<file path="src/rtl/spi_leader_arbiter_pkg.sv">
// Shared state encoding, defaults and sizing helpers for the SPI leader arbiter.
// Imported by the interface, picker and top.
package spi_leader_arbiter_pkg;

   typedef enum logic [1:0] {
      ST_IDLE   = 2'd0,
      ST_LAUNCH = 2'd1,
      ST_WAIT   = 2'd2,
      ST_DONE   = 2'd3
   } arb_state_e;

   localparam int DEFAULT_TIMEOUT = 1024;

   // Watchdog counter must hold TIMEOUT-1; a disabled watchdog still needs a 1-bit counter.
   function automatic int cnt_width(input int timeout);
      return (timeout > 1) ? $clog2(timeout) : 1;
   endfunction

endpackage

</file>
<file path="src/rtl/spi_leader_arbiter_if.sv">
// Requester-side and leader-side signals of the arbiter bundled into one interface.
// The arbiter uses the master view; the requesters and the attached spi_leader use the slave view.
interface spi_leader_arbiter_if #(
   parameter int NUM_REQ   = 4,
   parameter int DATA_LEN  = 8,
   parameter int DIV_WIDTH = 8
);

   logic [NUM_REQ-1:0]           req;
   logic [NUM_REQ*DATA_LEN-1:0]  req_tx_data;
   logic [NUM_REQ*DIV_WIDTH-1:0] req_div;
   logic [NUM_REQ-1:0]           gnt;
   logic [NUM_REQ-1:0]           ack;
   logic                         err;
   logic [DATA_LEN-1:0]          rx_data;
   logic                         busy;

   logic                         spi_go;
   logic [DATA_LEN-1:0]          spi_tx_data;
   logic [DIV_WIDTH-1:0]         spi_clk_divider;
   logic [DATA_LEN-1:0]          spi_rx_data;
   logic                         spi_busy;
   logic                         spi_done;

   modport master (
      input  req, req_tx_data, req_div,
      input  spi_rx_data, spi_busy, spi_done,
      output gnt, ack, err, rx_data, busy,
      output spi_go, spi_tx_data, spi_clk_divider
   );

   modport slave (
      output req, req_tx_data, req_div,
      output spi_rx_data, spi_busy, spi_done,
      input  gnt, ack, err, rx_data, busy,
      input  spi_go, spi_tx_data, spi_clk_divider
   );

endinterface

</file>
<file path="src/rtl/spi_leader_arbiter_rr_pick.sv">
// Combinational round-robin picker: the first set request at or after the pointer,
// searching upward and wrapping modulo NUM_REQ.
module spi_rr_pick #(
   parameter  int NUM_REQ = 4,
   localparam int IDX_W   = $clog2(NUM_REQ)
) (
   input  logic [NUM_REQ-1:0] req_i,
   input  logic [IDX_W-1:0]   rr_ptr_i,
   output logic [NUM_REQ-1:0] winner_o,
   output logic [IDX_W-1:0]   winner_idx_o
);

   always_comb begin
      logic [IDX_W-1:0] cand;
      logic             found;
      winner_o     = '0;
      winner_idx_o = '0;
      found        = 1'b0;
      cand         = '0;
      for (int k = 0; k < NUM_REQ; k++) begin
         cand = IDX_W'((int'(rr_ptr_i) + k) % NUM_REQ);
         if (!found && req_i[cand]) begin
            found          = 1'b1;
            winner_o[cand] = 1'b1;
            winner_idx_o   = cand;
         end
      end
   end

endmodule

</file>
<file path="src/rtl/spi_leader_arbiter.sv">
// Shares one spi_leader between NUM_REQ requesters: round-robin grant, launch, wait for
// done (or watchdog abort), then a one-cycle ack carrying the received word.
module spi_leader_arbiter
   import spi_leader_arbiter_pkg::*;
#(
   parameter int NUM_REQ   = 4,
   parameter int DATA_LEN  = 8,
   parameter int DIV_WIDTH = 8,
   parameter int TIMEOUT   = DEFAULT_TIMEOUT
) (
   input logic                  sys_clk,
   input logic                  rst_n,
   spi_leader_arbiter_if.master bus
);

   localparam int IDX_W = $clog2(NUM_REQ);
   localparam int CNT_W = cnt_width(TIMEOUT);
   localparam logic [CNT_W-1:0] CNT_LAST = CNT_W'((TIMEOUT > 0) ? TIMEOUT - 1 : 0);

   arb_state_e           state_q, state_d;
   logic [IDX_W-1:0]     rr_ptr_q, rr_ptr_d;
   logic [IDX_W-1:0]     win_q, win_d;
   logic [CNT_W-1:0]     cnt_q, cnt_d;
   logic                 first_wait_q, first_wait_d;
   logic                 err_q, err_d;
   logic [DATA_LEN-1:0]  rx_q, rx_d;
   logic [DATA_LEN-1:0]  tx_q, tx_d;
   logic [DIV_WIDTH-1:0] div_q, div_d;

   logic [NUM_REQ-1:0]   pick_onehot;
   logic [IDX_W-1:0]     pick_idx;
   logic [DATA_LEN-1:0]  pick_tx;
   logic [DIV_WIDTH-1:0] pick_div;
   logic [NUM_REQ-1:0]   win_onehot;
   logic [IDX_W-1:0]     rr_next;
   logic                 done_seen;
   logic                 timed_out;

   spi_rr_pick #(
      .NUM_REQ (NUM_REQ)
   ) u_pick (
      .req_i        (bus.req),
      .rr_ptr_i     (rr_ptr_q),
      .winner_o     (pick_onehot),
      .winner_idx_o (pick_idx)
   );

   assign pick_tx  = bus.req_tx_data[pick_idx*DATA_LEN +: DATA_LEN];
   assign pick_div = bus.req_div[pick_idx*DIV_WIDTH +: DIV_WIDTH];
   assign rr_next  = (win_q == IDX_W'(NUM_REQ - 1)) ? '0 : win_q + 1'b1;

   // A done level left over from the previous transfer is masked in the first WAIT cycle.
   assign done_seen = bus.spi_done && !first_wait_q;
   assign timed_out = (TIMEOUT != 0) && (cnt_q == CNT_LAST);

   always_ff @(posedge sys_clk) begin
      if (!rst_n) begin
         state_q      <= ST_IDLE;
         rr_ptr_q     <= '0;
         win_q        <= '0;
         cnt_q        <= '0;
         first_wait_q <= 1'b0;
         err_q        <= 1'b0;
         rx_q         <= '0;
         tx_q         <= '0;
         div_q        <= '0;
      end else begin
         state_q      <= state_d;
         rr_ptr_q     <= rr_ptr_d;
         win_q        <= win_d;
         cnt_q        <= cnt_d;
         first_wait_q <= first_wait_d;
         err_q        <= err_d;
         rx_q         <= rx_d;
         tx_q         <= tx_d;
         div_q        <= div_d;
      end
   end

   always_comb begin
      state_d      = state_q;
      rr_ptr_d     = rr_ptr_q;
      win_d        = win_q;
      cnt_d        = cnt_q;
      first_wait_d = first_wait_q;
      err_d        = err_q;
      rx_d         = rx_q;
      tx_d         = tx_q;
      div_d        = div_q;
      unique case (state_q)
         ST_IDLE: begin
            // Leader still busy (e.g. after an abort) blocks new grants.
            if ((|pick_onehot) && !bus.spi_busy) begin
               state_d = ST_LAUNCH;
               win_d   = pick_idx;
               tx_d    = pick_tx;
               div_d   = (pick_div == '0) ? DIV_WIDTH'(1) : pick_div;
            end
         end
         ST_LAUNCH: begin
            state_d      = ST_WAIT;
            cnt_d        = '0;
            first_wait_d = 1'b1;
         end
         ST_WAIT: begin
            first_wait_d = 1'b0;
            if (done_seen) begin
               state_d = ST_DONE;
               rx_d    = bus.spi_rx_data;
               err_d   = 1'b0;
            end else if (timed_out) begin
               state_d = ST_DONE;
               rx_d    = '0;
               err_d   = 1'b1;
            end else if (TIMEOUT != 0) begin
               cnt_d = cnt_q + 1'b1;
            end
         end
         ST_DONE: begin
            state_d  = ST_IDLE;
            rr_ptr_d = rr_next;
            err_d    = 1'b0;
         end
      endcase
   end

   always_comb begin
      win_onehot        = '0;
      win_onehot[win_q] = 1'b1;
   end

   assign bus.gnt             = (state_q != ST_IDLE) ? win_onehot : '0;
   assign bus.ack             = (state_q == ST_DONE) ? win_onehot : '0;
   assign bus.spi_go          = (state_q == ST_LAUNCH);
   assign bus.busy            = (state_q != ST_IDLE);
   assign bus.err             = err_q;
   assign bus.rx_data         = rx_q;
   assign bus.spi_tx_data     = tx_q;
   assign bus.spi_clk_divider = div_q;

   a_gnt_onehot : assert property (@(posedge sys_clk) disable iff (!rst_n) $onehot0(bus.gnt));
   a_ack_onehot : assert property (@(posedge sys_clk) disable iff (!rst_n) $onehot0(bus.ack));

endmodule

</file>
<file path="src/flat_wrapper.sv">
// flat-port wrapper written by rule: the top's interface ports become plain ports
module spi_leader_arbiter_flat import spi_leader_arbiter_pkg::*;
#(
   parameter int NUM_REQ   = 4,
   parameter int DATA_LEN  = 8,
   parameter int DIV_WIDTH = 8,
   parameter int TIMEOUT   = DEFAULT_TIMEOUT
)
  (sys_clk, rst_n, bus_req, bus_req_tx_data, bus_req_div, bus_spi_rx_data, bus_spi_busy, bus_spi_done, bus_gnt, bus_ack, bus_err, bus_rx_data, bus_busy, bus_spi_go, bus_spi_tx_data, bus_spi_clk_divider);
  spi_leader_arbiter_if #(.NUM_REQ(NUM_REQ), .DATA_LEN(DATA_LEN), .DIV_WIDTH(DIV_WIDTH)) bus_i ();
  input logic sys_clk;
  input logic rst_n;
  input wire logic [$bits(bus_i.req)-1:0] bus_req;
  input wire logic [$bits(bus_i.req_tx_data)-1:0] bus_req_tx_data;
  input wire logic [$bits(bus_i.req_div)-1:0] bus_req_div;
  input wire logic [$bits(bus_i.spi_rx_data)-1:0] bus_spi_rx_data;
  input wire logic [$bits(bus_i.spi_busy)-1:0] bus_spi_busy;
  input wire logic [$bits(bus_i.spi_done)-1:0] bus_spi_done;
  output wire logic [$bits(bus_i.gnt)-1:0] bus_gnt;
  output wire logic [$bits(bus_i.ack)-1:0] bus_ack;
  output wire logic [$bits(bus_i.err)-1:0] bus_err;
  output wire logic [$bits(bus_i.rx_data)-1:0] bus_rx_data;
  output wire logic [$bits(bus_i.busy)-1:0] bus_busy;
  output wire logic [$bits(bus_i.spi_go)-1:0] bus_spi_go;
  output wire logic [$bits(bus_i.spi_tx_data)-1:0] bus_spi_tx_data;
  output wire logic [$bits(bus_i.spi_clk_divider)-1:0] bus_spi_clk_divider;
  assign bus_i.req = bus_req;
  assign bus_i.req_tx_data = bus_req_tx_data;
  assign bus_i.req_div = bus_req_div;
  assign bus_i.spi_rx_data = bus_spi_rx_data;
  assign bus_i.spi_busy = bus_spi_busy;
  assign bus_i.spi_done = bus_spi_done;
  assign bus_gnt = bus_i.gnt;
  assign bus_ack = bus_i.ack;
  assign bus_err = bus_i.err;
  assign bus_rx_data = bus_i.rx_data;
  assign bus_busy = bus_i.busy;
  assign bus_spi_go = bus_i.spi_go;
  assign bus_spi_tx_data = bus_i.spi_tx_data;
  assign bus_spi_clk_divider = bus_i.spi_clk_divider;
  spi_leader_arbiter #(.NUM_REQ(NUM_REQ), .DATA_LEN(DATA_LEN), .DIV_WIDTH(DIV_WIDTH), .TIMEOUT(TIMEOUT)) u_core (.sys_clk(sys_clk), .rst_n(rst_n), .bus(bus_i));
endmodule
</file>
<file path="config.mk">
export PLATFORM = ihp-sg13g2
export DESIGN_NAME = spi_leader_arbiter_flat
export DESIGN_NICKNAME = d
export VERILOG_FILES = /design/src/rtl/spi_leader_arbiter_pkg.sv /design/src/rtl/spi_leader_arbiter_if.sv /design/src/rtl/spi_leader_arbiter_rr_pick.sv /design/src/rtl/spi_leader_arbiter.sv /design/src/flat_wrapper.sv
export SDC_FILE = /design/constraint.sdc
export NUM_CORES = 1
export LEC_CHECK = 0
export BUFFER_PORTS_ARGS = -buffer_cell sg13g2_buf_4
export CAP_MARGIN = 30
export CORE_MARGIN = 22
export CORE_UTILIZATION = 40
export CTS_BUF_LIST = sg13g2_buf_4 sg13g2_buf_8
export DETAILED_ROUTE_END_ITERATION = 12
export HOLD_SLACK_MARGIN = 0.08
export PLACE_DENSITY_LB_ADDON = 0.2
export SLEW_MARGIN = 20
export SYNTH_ARGS = -nofsm -noshare
export SYNTH_HDL_FRONTEND = slang
export SYNTH_SLANG_ARGS = --single-unit
export TNS_END_PERCENT = 1
</file>
<file path="constraint.sdc">
create_clock -name sys_clk -period 1.8 [get_ports sys_clk]
set_input_delay 0.27 -clock sys_clk [delete_from_list [all_inputs] [get_ports sys_clk]]
set_output_delay 0.27 -clock sys_clk [all_outputs]
set_load 0.01 [all_outputs]
</file>
==> results.json, run 1 <==
{
  "yosysWarnings": 1,
  "status": "finished clean",
  "synth_comb_area_leader": "simple AND/OR/NAND/NOR gates",
  "core.rowCount": 28,
  "cts_hold_buffers": 0,
  "dp_hpwl_mm": 9.28,
  "synth-simple-area-share_pct": 22.9,
  "wl_metal3_mm": 4.65,
  "drt_first_pass_iters": 4,
  "period_needed_ns": 1.49,
  "routed-wl-metal4_um": 277,
  "critPathLaunchType": "flop",
  "rsz0062_at_grt": "no",
  "grt_pass1_wl_mm": 17.4,
  "max_freq_mhz": 672,
  "power.total_mw": 2.15,
  "yosysTopAreaCellShare_pct": 44.0,
  "nFillCells": 624,
  "clock_path_buffers": 2,
  "drive_gt1_share_pct": 29.8,
  "num-nets-final": 532,
  "grt_max_degree": 9,
  "tap_cells": 0,
  "wl_metal2_mm": 6.17,
  "routed_wl_mm": 11.1,
  "io_buffer_count": 114,
  "finalHoldViolCount": 0,
  "min_to": "u_core.cnt_q[1]$_SDFFE_PN0P_",
  "synth_mux_area_share_pct": 13.4,
  "viasPerCell": 5.16,
  "synth_area_um2": 4670,
  "gp_congestion": 0.586,
  "crit_fanout": 8,
  "finClkSkew_ns": 0.00391,
  "clkTransAtPathRegs_ns": 0.04,
  "drtIter0Drc": 129,
  "tns_ns": 0,
  "synth_compound_area_share_pct": 13.8,
  "design.die.area_um2": 23100,
  "cts_setup_buffers": 0,
  "critPathRequiredTime_ns": 1.91,
  "drcViolationCount": 0,
  "p_leak_nw": 330,
  "reg2reg_from": "u_core.rr_ptr_q[0]$_SDFFE_PN0P_",
  "ys_seq_area_share_pct": 44.0,
  "synth_seq_cells": 42,
  "grt_pass1_vias": 2585,
  "clockRootBuffer": "buf_4",
  "fin_area_um2": 6790,
  "ctsHtreeMaxLevel": 3,
  "maxCapViolations": 0,
  "cp-end-kind": "flop",
  "synth.avg_cell_area_um2": 16.7,
  "arrival_ns": 1.60,
  "vias": 2353,
  "grt_use_total_pct": 6.72,
  "r2r_end": "u_core.bus.spi_tx_data[3]$_SDFFE_PN0P_",
  "grt-ovfl-total": 0,
  "synthTopCellsByArea": "dfrbpq_1 (44%), mux4_1 (13%), a21oi_1 (7.0%)",
  "avgRoutedWirePerCell_um": 24.3,
  "rr_worst_depth": 8,
  "io_pins": 115,
  "path_class": "reg2reg",
  "power_density_nw_per_um2": 316,
  "antenna_found_initial": 0,
  "clock_sinks": 42,
  "synthDistinctLibCells": 33,
  "drv_slew": 0,
  "postCtsResizedCells": 0,
  "setup-violations-final": 0,
  "rrSetupSlack_ns": 0.31,
  "netlist_instances": 279,
  "antenna_cells": 0,
  "die-width_um": 152,
  "drv_fanout": 0,
  "relSlewSlack_pct": 85.8,
  "area_growth_pct": 45.4,
  "numCtsBuffers": 9,
  "clk_latency_ns": 0.23,
  "hold_path.class": "in2reg",
  "hold_path.startpoint": "rst_n",
  "fin_crit_sh_pct": 82.7,
  "fp.dieH_um": 152,
  "cts_tree": "built",
  "ant_nets": 0,
  "max-vdd-ir-drop_mv": 2.85,
  "postPlaceCellArea_um2": 6630,
  "synthXorXnorAreaFrac_pct": 0,
  "core_area_um2": 11400,
  "floorplan.initialDensity_pct": 41.1,
  "hold_depth": 3,
  "synth.largest_area_cell": "dfrbpq_1",
  "worstMarginPinSlew_ns": 0.355
}
-- sequential cells by signal, indices dropped and copies added, names as in the netlist --
| name | cells |
|---|---|
| u_core.bus.rx_data | 8 |
| u_core.win_q | 2 |
| u_core.first_wait_q | 1 |
| u_core.cnt_q | 10 |
| u_core.bus.spi_tx_data | 8 |
| u_core.bus.err | 1 |
| u_core.rr_ptr_q | 2 |
| u_core.bus.spi_clk_divider | 8 |
| u_core.state_q | 2 |
-- cells in the final DEF, fill, tap and decap left out --
cell	n
a21o_1	2
a21oi_1	36
a21oi_2	3
a221oi_1	1
a22oi_1	10
and2_1	4
buf_1	20
buf_2	2
buf_4	123
buf_8	1
dfrbpq_1	42
inv_1	19
inv_4	1
mux2_1	1
mux4_1	16
nand2_1	14
nand2_2	1
nand2b_1	8
nand2b_2	1
nand3_1	4
nand3b_1	1
nand4_1	2
nor2_1	42
nor2_2	2
nor2b_1	22
nor3_1	11
nor3_2	1
nor4_1	4
nor4_2	1
o21ai_1	14
or2_1	2
or3_1	3
tiehi	42
-- critical path, stage by stage, from the launching register on --
cell and delay [ns]:
dfrbpq_1 0.22, nor2b_1 0.05, a21o_1 0.10, a221oi_1 0.22, buf_8 0.17, buf_2 0.21
mux4_1 0.29, a21oi_1 0.08, nor2_1 0.04
-- cell usage after synthesis (all sizes together) --
cell type  number
a21o            2
a21oi          39
a221oi          1
a22oi          10
and2            4
buf            16
dfrbpq         42
inv            14
mux2            1
mux4           16
nand2          15
nand2b          9
nand3           4
nand3b          1
nand4           2
nor2           44
nor2b          22
nor3           12
nor4            5
o21ai          14
or2             2
or3             3
tiehi           1
-- worst max-delay path by stage --
| stage | from | endpoint | cells after the start |
|---|---|---|---|
| after detailed placement | bus_req[2] | u_core.bus.spi_tx_data[0]$_SDFFE_PN0P_ | 9 |
| final | u_core.rr_ptr_q[0]$_SDFFE_PN0P_ | u_core.bus.spi_tx_data[3]$_SDFFE_PN0P_ | 8 |
| after global placement | bus_req[2] | u_core.bus.spi_tx_data[0]$_SDFFE_PN0P_ | 9 |
| after floorplan | bus_req[2] | u_core.bus.spi_clk_divider[0]$_SDFFE_PN0P_ | 8 |
| after global routing | u_core.rr_ptr_q[0]$_SDFFE_PN0P_ | u_core.bus.spi_tx_data[0]$_SDFFE_PN0P_ | 8 |
| after CTS | u_core.rr_ptr_q[0]$_SDFFE_PN0P_ | u_core.bus.spi_tx_data[0]$_SDFFE_PN0P_ | 8 |
-- layer usage --
layer	global-route usage [%]	part of all wire (%)
Metal5	0	0
Metal4	0.118	2.5
Metal3	9.81	42
Metal2	18.0	56
-- cell type report --
class	instances	area (µm²)	share of cell area, %
clock buffer	9	131	1.92
clock inverter	6	32.7	0.481
inverter	14	81.6	1.20
multi-input combinational	206	2340	34.5
sequential	42	2060	30.3
tie	42	305	4.49
timing repair buffer	137	1840	27.1
-- stage by stage --
stage                     std cells  util, %  setup WS, ns  hold WS (ns)
after floorplan                 320        -         0.393         0.287
after global placement          441     58.3         0.172         0.295
after detailed placement        441     58.3         0.136         0.297
after CTS                       456     59.7         0.279         0.203
after global routing            456     59.7         0.176         0.197
final                           456     59.7         0.311         0.217
-- cells by family after synthesis --
group / after synthesis
buffers and inverters: 30
other: 1
AO/OA/AOI/OAI: 66
flip-flops: 42
multiplexers: 17
AND/OR/NAND/NOR: 123
-- power breakdown --
part / total (mW) / switching [mW] / internal (mW)
logic: 0.407 / 0.170 / 0.237
registers: 1.34 / 0.0178 / 1.32
clock network: 0.404 / 0.210 / 0.193
total: 2.15 / 0.398 / 1.75
No activity file was read; power rests on OpenSTA's default activity.
==> inputs of run 2 (changes only) <==
==> constraint.sdc (replaced) <==
create_clock -name sys_clk -period 1.4 [get_ports sys_clk]
set_input_delay 0.21 -clock sys_clk [delete_from_list [all_inputs] [get_ports sys_clk]]
set_output_delay 0.21 -clock sys_clk [all_outputs]
set_load 0.01 [all_outputs]
==> results.json, run 2 (same netlist as run 1, synthesis figures left out) <==
{
  "die-width_um": 152,
  "drt_first_pass_iters": 4,
  "drive_gt1_share_pct": 32.3,
  "ctsHtreeMaxLevel": 3,
  "ant_nets": 0,
  "clockRootBuffer": "buf_4",
  "largest-register": "u_core.cnt_q",
  "critPathLaunchType": "flop",
  "drv_slew": 0,
  "area_growth_pct": 52.1,
  "design.die.area_um2": 23100,
  "placed_cells": 460,
  "core.rowCount": 28,
  "dp_hpwl_mm": 9.77,
  "grt_pass1_vias": 2671,
  "grt_max_degree": 9,
  "fin_crit_sh_pct": 101,
  "clock_path_buffers": 2,
  "grt-ovfl-total": 0,
  "arrival_ns": 1.52,
  "core_area_um2": 11400,
  "path_class": "reg2reg",
  "cp-end-kind": "flop",
  "postPlaceCellArea_um2": 6850,
  "hold_path.class": "in2reg",
  "crit_fanout": 8,
  "grt_pass1_wl_mm": 18.2,
  "fp.dieH_um": 152,
  "rsz0062_at_grt": "yes",
  "io_pins": 115,
  "wl_metal2_mm": 6.92,
  "maxCapViolations": 0,
  "nFillCells": 618,
  "drtIter0Drc": 112,
  "avgRoutedWirePerCell_um": 24.3,
  "wl_metal3_mm": 4.64,
  "tap_cells": 0,
  "relSlewSlack_pct": 88.0,
  "final_common_cell": "buf_4",
  "viasPerCell": 5.19,
  "routed-wl-metal4_um": 125,
  "grt_util_metal4_pct": 0,
  "grt_most_used_layer": "Metal2",
  "fin_area_um2": 7110,
  "layout_common_cells": "buf_4 (126), nor2_1 (42), tiehi (42)",
  "numCtsBuffers": 9,
  "critPathRequiredTime_ns": 1.51,
  "cts_tree": "built",
  "fin_ws_ns": -0.00866,
  "io_buffer_count": 114,
  "multi_input_area_um2": 2380,
  "gp_congestion": 0.583,
  "clock_sinks": 42,
  "grt_use_metal3_pct": 9.85,
  "finClkSkew_ns": 0.00570,
  "clkTransAtPathRegs_ns": 0.04,
  "drv_fanout": 0,
  "finalNonFillerCells": 480,
  "antenna_cells": 0,
  "worstMarginPinSlew_ns": 0.301,
  "max-vdd-ir-drop_mv": 6.14,
  "p_leak_nw": 313,
  "use_metal2_pct": 19.2,
  "grt_use_total_pct": 6.96,
  "power.total_mw": 2.83,
  "drcViolationCount": 0,
  "setup-violations-final": 2,
  "status": "finished with violations",
  "power_density_nw_per_um2": 398,
  "num-nets-final": 556,
  "clk_latency_ns": 0.23,
  "final-seq-area_um2": 2060,
  "violations": "negative setup slack",
  "max_freq_mhz": 710,
  "antenna_found_initial": 0,
  "largest_reg_flops": 10,
  "floorplan.initialDensity_pct": 41.1,
  "vias": 2489,
  "period_needed_ns": 1.41,
  "routed_wl_mm": 11.7,
  "hold_slack_ns": 0.156,
  "finalHoldViolCount": 0
}
==> run 2: what timing repair did <==
action,4_1_cts,5_1_grt
setup buffers,1,4
pin swaps,2,6
endpoints found under the setup margin,1,7
hold buffers,0,0
resized for setup,2,9
cloned,0,0
==> run 2: area by class of cell <==
class                      count  share of cell area, %
clock buffer                   9                   1.84
clock inverter                 6                  0.460
inverter                      14                   1.15
multi-input combinational    206                   33.5
sequential                    42                   29.0
tie                           42                   4.29
timing repair buffer         161                   29.8
==> run 2: critical path, cell delays in order, from the launching register on <==
cell      delay [ns]
dfrbpq_2        0.21
nor2b_1         0.04
a21o_1          0.11
a221oi_1        0.14
buf_2           0.15
buf_16          0.10
buf_1           0.08
buf_8           0.11
mux4_1          0.25
a21oi_2         0.08
nor2_1          0.04
==> run 2: final timing paths <==
path / startpoint / slack, ns / depth (start not counted) / endpoint
worst max-delay path: u_core.rr_ptr_q[0]$_SDFFE_PN0P_ / -0.009 / 10 / u_core.bus.spi_tx_data[2]$_SDFFE_PN0P_
worst min-delay path: rst_n / 0.16 / 2 / u_core.cnt_q[4]$_SDFFE_PN0P_
worst max register to register: u_core.rr_ptr_q[0]$_SDFFE_PN0P_ / -0.009 / 10 / u_core.bus.spi_tx_data[2]$_SDFFE_PN0P_
worst min register to register: u_core.bus.rx_data[0]$_SDFFE_PN0P_ / 0.31 / 2 / u_core.bus.rx_data[0]$_SDFFE_PN0P_
==> run 2: report_power, final <==
part | switching (mW) | total (mW) | internal (mW)
Clock | 0.281 | 0.530 | 0.249
Sequential | 0.0256 | 1.72 | 1.70
Combinational | 0.236 | 0.579 | 0.343
Total | 0.543 | 2.83 | 2.29
==> run 2: metal layers <==
layer	up-vias	part of all wire, %
Metal1	1389	-
Metal2	1070	59
Metal3	30	40
Metal4	0	1.1
Metal5	-	0
==> run 2: stage by stage <==
stage | setup TNS, ns | util [%] | setup slack (ns)
global placement | -0.0821 | 60.2 | -0.0821
finish | -0.0161 | 62.4 | -0.00866
global route | -1.05 | 62.4 | -0.125
floorplan | 0 | - | 0.0532
detailed placement | -0.127 | 60.2 | -0.115
CTS | -0.0177 | 61.7 | -0.0177
==> inputs of run 3 (changes only) <==
--- a/config.mk
+++ b/config.mk
@@ -9,7 +9,7 @@
 export CAP_MARGIN = 30
 export CORE_MARGIN = 22
 export CORE_UTILIZATION = 40
-export CTS_BUF_LIST = sg13g2_buf_4 sg13g2_buf_8
+export CTS_BUF_LIST = sg13g2_buf_8 sg13g2_buf_16
 export DETAILED_ROUTE_END_ITERATION = 12
 export HOLD_SLACK_MARGIN = 0.08
 export PLACE_DENSITY_LB_ADDON = 0.2
==> results.json, run 3 (same netlist as run 1, synthesis figures left out) <==
{
  "arrival_ns": 1.46,
  "clockRootBuffer": "buf_8",
  "clock_sinks": 42,
  "layout_common_cells": "buf_4 (117), nor2_1 (42), tiehi (42)",
  "fp.dieH_um": 152,
  "hold_depth": 2,
  "critPathBufInv": 2,
  "nFillCells": 597,
  "grt_pass1_wl_mm": 18.2,
  "io_buffer_count": 114,
  "fin_crit_sh_pct": 101,
  "crit_slowest_cell": "mux4_1",
  "path_class": "reg2reg",
  "worstMarginPinSlew_ns": 0.300,
  "io_pins": 115,
  "tap_cells": 0,
  "numCtsBuffers": 9,
  "cp_num_cells": 9,
  "avgRoutedWirePerCell_um": 24.1,
  "max-vdd-ir-drop_mv": 6.03,
  "drtIter0Drc": 109,
  "finClkSkew_ns": 0.00266,
  "crit_fanout": 8,
  "cp-end-kind": "flop",
  "ant_nets": 0,
  "power_density_nw_per_um2": 433,
  "finalHoldViolCount": 0,
  "p_int_mw": 2.53,
  "antenna_cells": 0,
  "dp_hpwl_mm": 9.77,
  "rsz0062_at_grt": "yes",
  "drv_fanout": 0,
  "drv_slew": 0,
  "antenna_found_initial": 0,
  "cts_hold_buffers": 0,
  "crit_family": "compound AO/OA/AOI/OAI gates",
  "vias": 2469,
  "grt_pass1_vias": 2669,
  "worst_path_largest_cell_delay_ns": 0.24,
  "grt_most_used_layer": "Metal2",
  "rr_worst_depth": 9,
  "core_area_um2": 11400,
  "final_util_pct": 63.2,
  "grt-ovfl-total": 0,
  "largest_reg_flops": 10,
  "grt_use_metal3_pct": 9.84,
  "critPathLaunchType": "flop",
  "core.rowCount": 28,
  "relSlewSlack_pct": 88.0,
  "swShare_pct": 18.6,
  "cts_tree": "built",
  "floorplan.initialDensity_pct": 41.1,
  "routed-wl-metal4_um": 158,
  "design.die.area_um2": 23100,
  "worstPathCellList": "nor2b_1 > a21o_1 > a221oi_1 > buf_2 > buf_16 > mux4_1 > nor4_2 > a21oi_2 > a21oi_2",
  "power.share.clock_pct": 25.8,
  "clkTransAtPathRegs_ns": 0.03,
  "use_metal2_pct": 19.3,
  "viasPerCell": 5.14,
  "final_common_cell": "buf_4",
  "wl_metal3_mm": 4.65,
  "period_needed_ns": 1.41,
  "setup-violations-final": 1,
  "drcViolationCount": 0,
  "drive_gt1_share_pct": 32.3,
  "die-width_um": 152,
  "gp_congestion": 0.583,
  "num-nets-final": 556,
  "max_freq_mhz": 710,
  "routed_wl_mm": 11.6,
  "grt_use_total_pct": 6.98,
  "area_growth_pct": 53.8,
  "hold_path.class": "in2reg",
  "grt_util_metal4_pct": 0,
  "critPathRequiredTime_ns": 1.45,
  "wl_metal2_mm": 6.76,
  "pwr-share-seq_pct": 55.6,
  "status": "finished with violations",
  "p_leak_nw": 314,
  "ctsHtreeMaxLevel": 3,
  "violations": "negative setup slack",
  "power.total_mw": 3.11,
  "grt_max_degree": 9,
  "combPwrFrac_pct": 18.6,
  "p_sw_mw": 0.580,
  "crit_top_cell": "a21oi_2",
  "clock_path_buffers": 2,
  "maxCapViolations": 0,
  "largest-register": "u_core.cnt_q",
  "fin_ws_ns": -0.00847,
  "clk_latency_ns": 0.17,
  "drt_first_pass_iters": 4
}
==> run 3: changes by cell type in the layout (fill, tap and decap cells not counted) <==
cell   previous run  this run
buf_8             3        12
buf_4           126       117
==> run 3: final cells by class <==
cell class / instances / area [µm²] / area share (%)
multi-input cells: 206 / 2380 / 33.1
inverters: 14 / 81.6 / 1.14
flip-flops and latches: 42 / 2060 / 28.7
clock inverters: 6 / 32.7 / 0.454
tie cells: 42 / 305 / 4.24
clock buffers: 9 / 212 / 2.95
repair buffers: 161 / 2120 / 29.5
==> run 3: power by group through the flow <==
stage               sequential, mW  combinational (mW)  clock (mW)
detailed placement            1.74               0.561           0
floorplan                     1.74               0.275           0
CTS                           1.73               0.565       0.829
global placement              1.74               0.551           0
global route                  1.73               0.624       0.872
finish                        1.73               0.579       0.803
==> run 3: stage by stage <==
stage,setup TNS (ns),hold slack [ns],std cells,worst slack [ns],area [µm²]
after floorplan,0,0.287,320,0.0532,4970
after global placement,-0.0821,0.296,460,-0.0821,6850
after detailed placement,-0.127,0.299,460,-0.115,6850
after CTS,-0.0155,0.206,476,-0.0155,7110
after global routing,-0.992,0.198,480,-0.123,7190
final,-0.00847,0.213,480,-0.00847,7190
==> run 3: timing repair <==
item                                   in CTS  in global routing
setup endpoints to repair                   1                  7
pin swaps                                   2                  6
gates resized for setup                     2                  9
cloned                                      0                  0
setup buffers                               1                  4
endpoints found under the hold margin       0                  0
==> run 3: per-layer routing <==
layer / vias to the layer above / part of all wire [%]
Metal3: 27 / 40
Metal2: 1051 / 58
Metal1: 1391 / -
Metal5: - / 0
Metal4: 0 / 1.4
==> run 3: worst paths after layout <==
| path | from | slack [ns] | end |
|---|---|---|---|
| worst max register to register | u_core.rr_ptr_q[0]$_SDFFE_PN0P_ | -0.008 | u_core.bus.spi_clk_divider[0]$_SDFFE_PN0P_ |
| worst min register to register | u_core.bus.rx_data[2]$_SDFFE_PN0P_ | 0.31 | u_core.bus.rx_data[2]$_SDFFE_PN0P_ |
| worst min-delay path | rst_n | 0.21 | u_core.cnt_q[4]$_SDFFE_PN0P_ |
| worst max-delay path | u_core.rr_ptr_q[0]$_SDFFE_PN0P_ | -0.008 | u_core.bus.spi_clk_divider[0]$_SDFFE_PN0P_ |
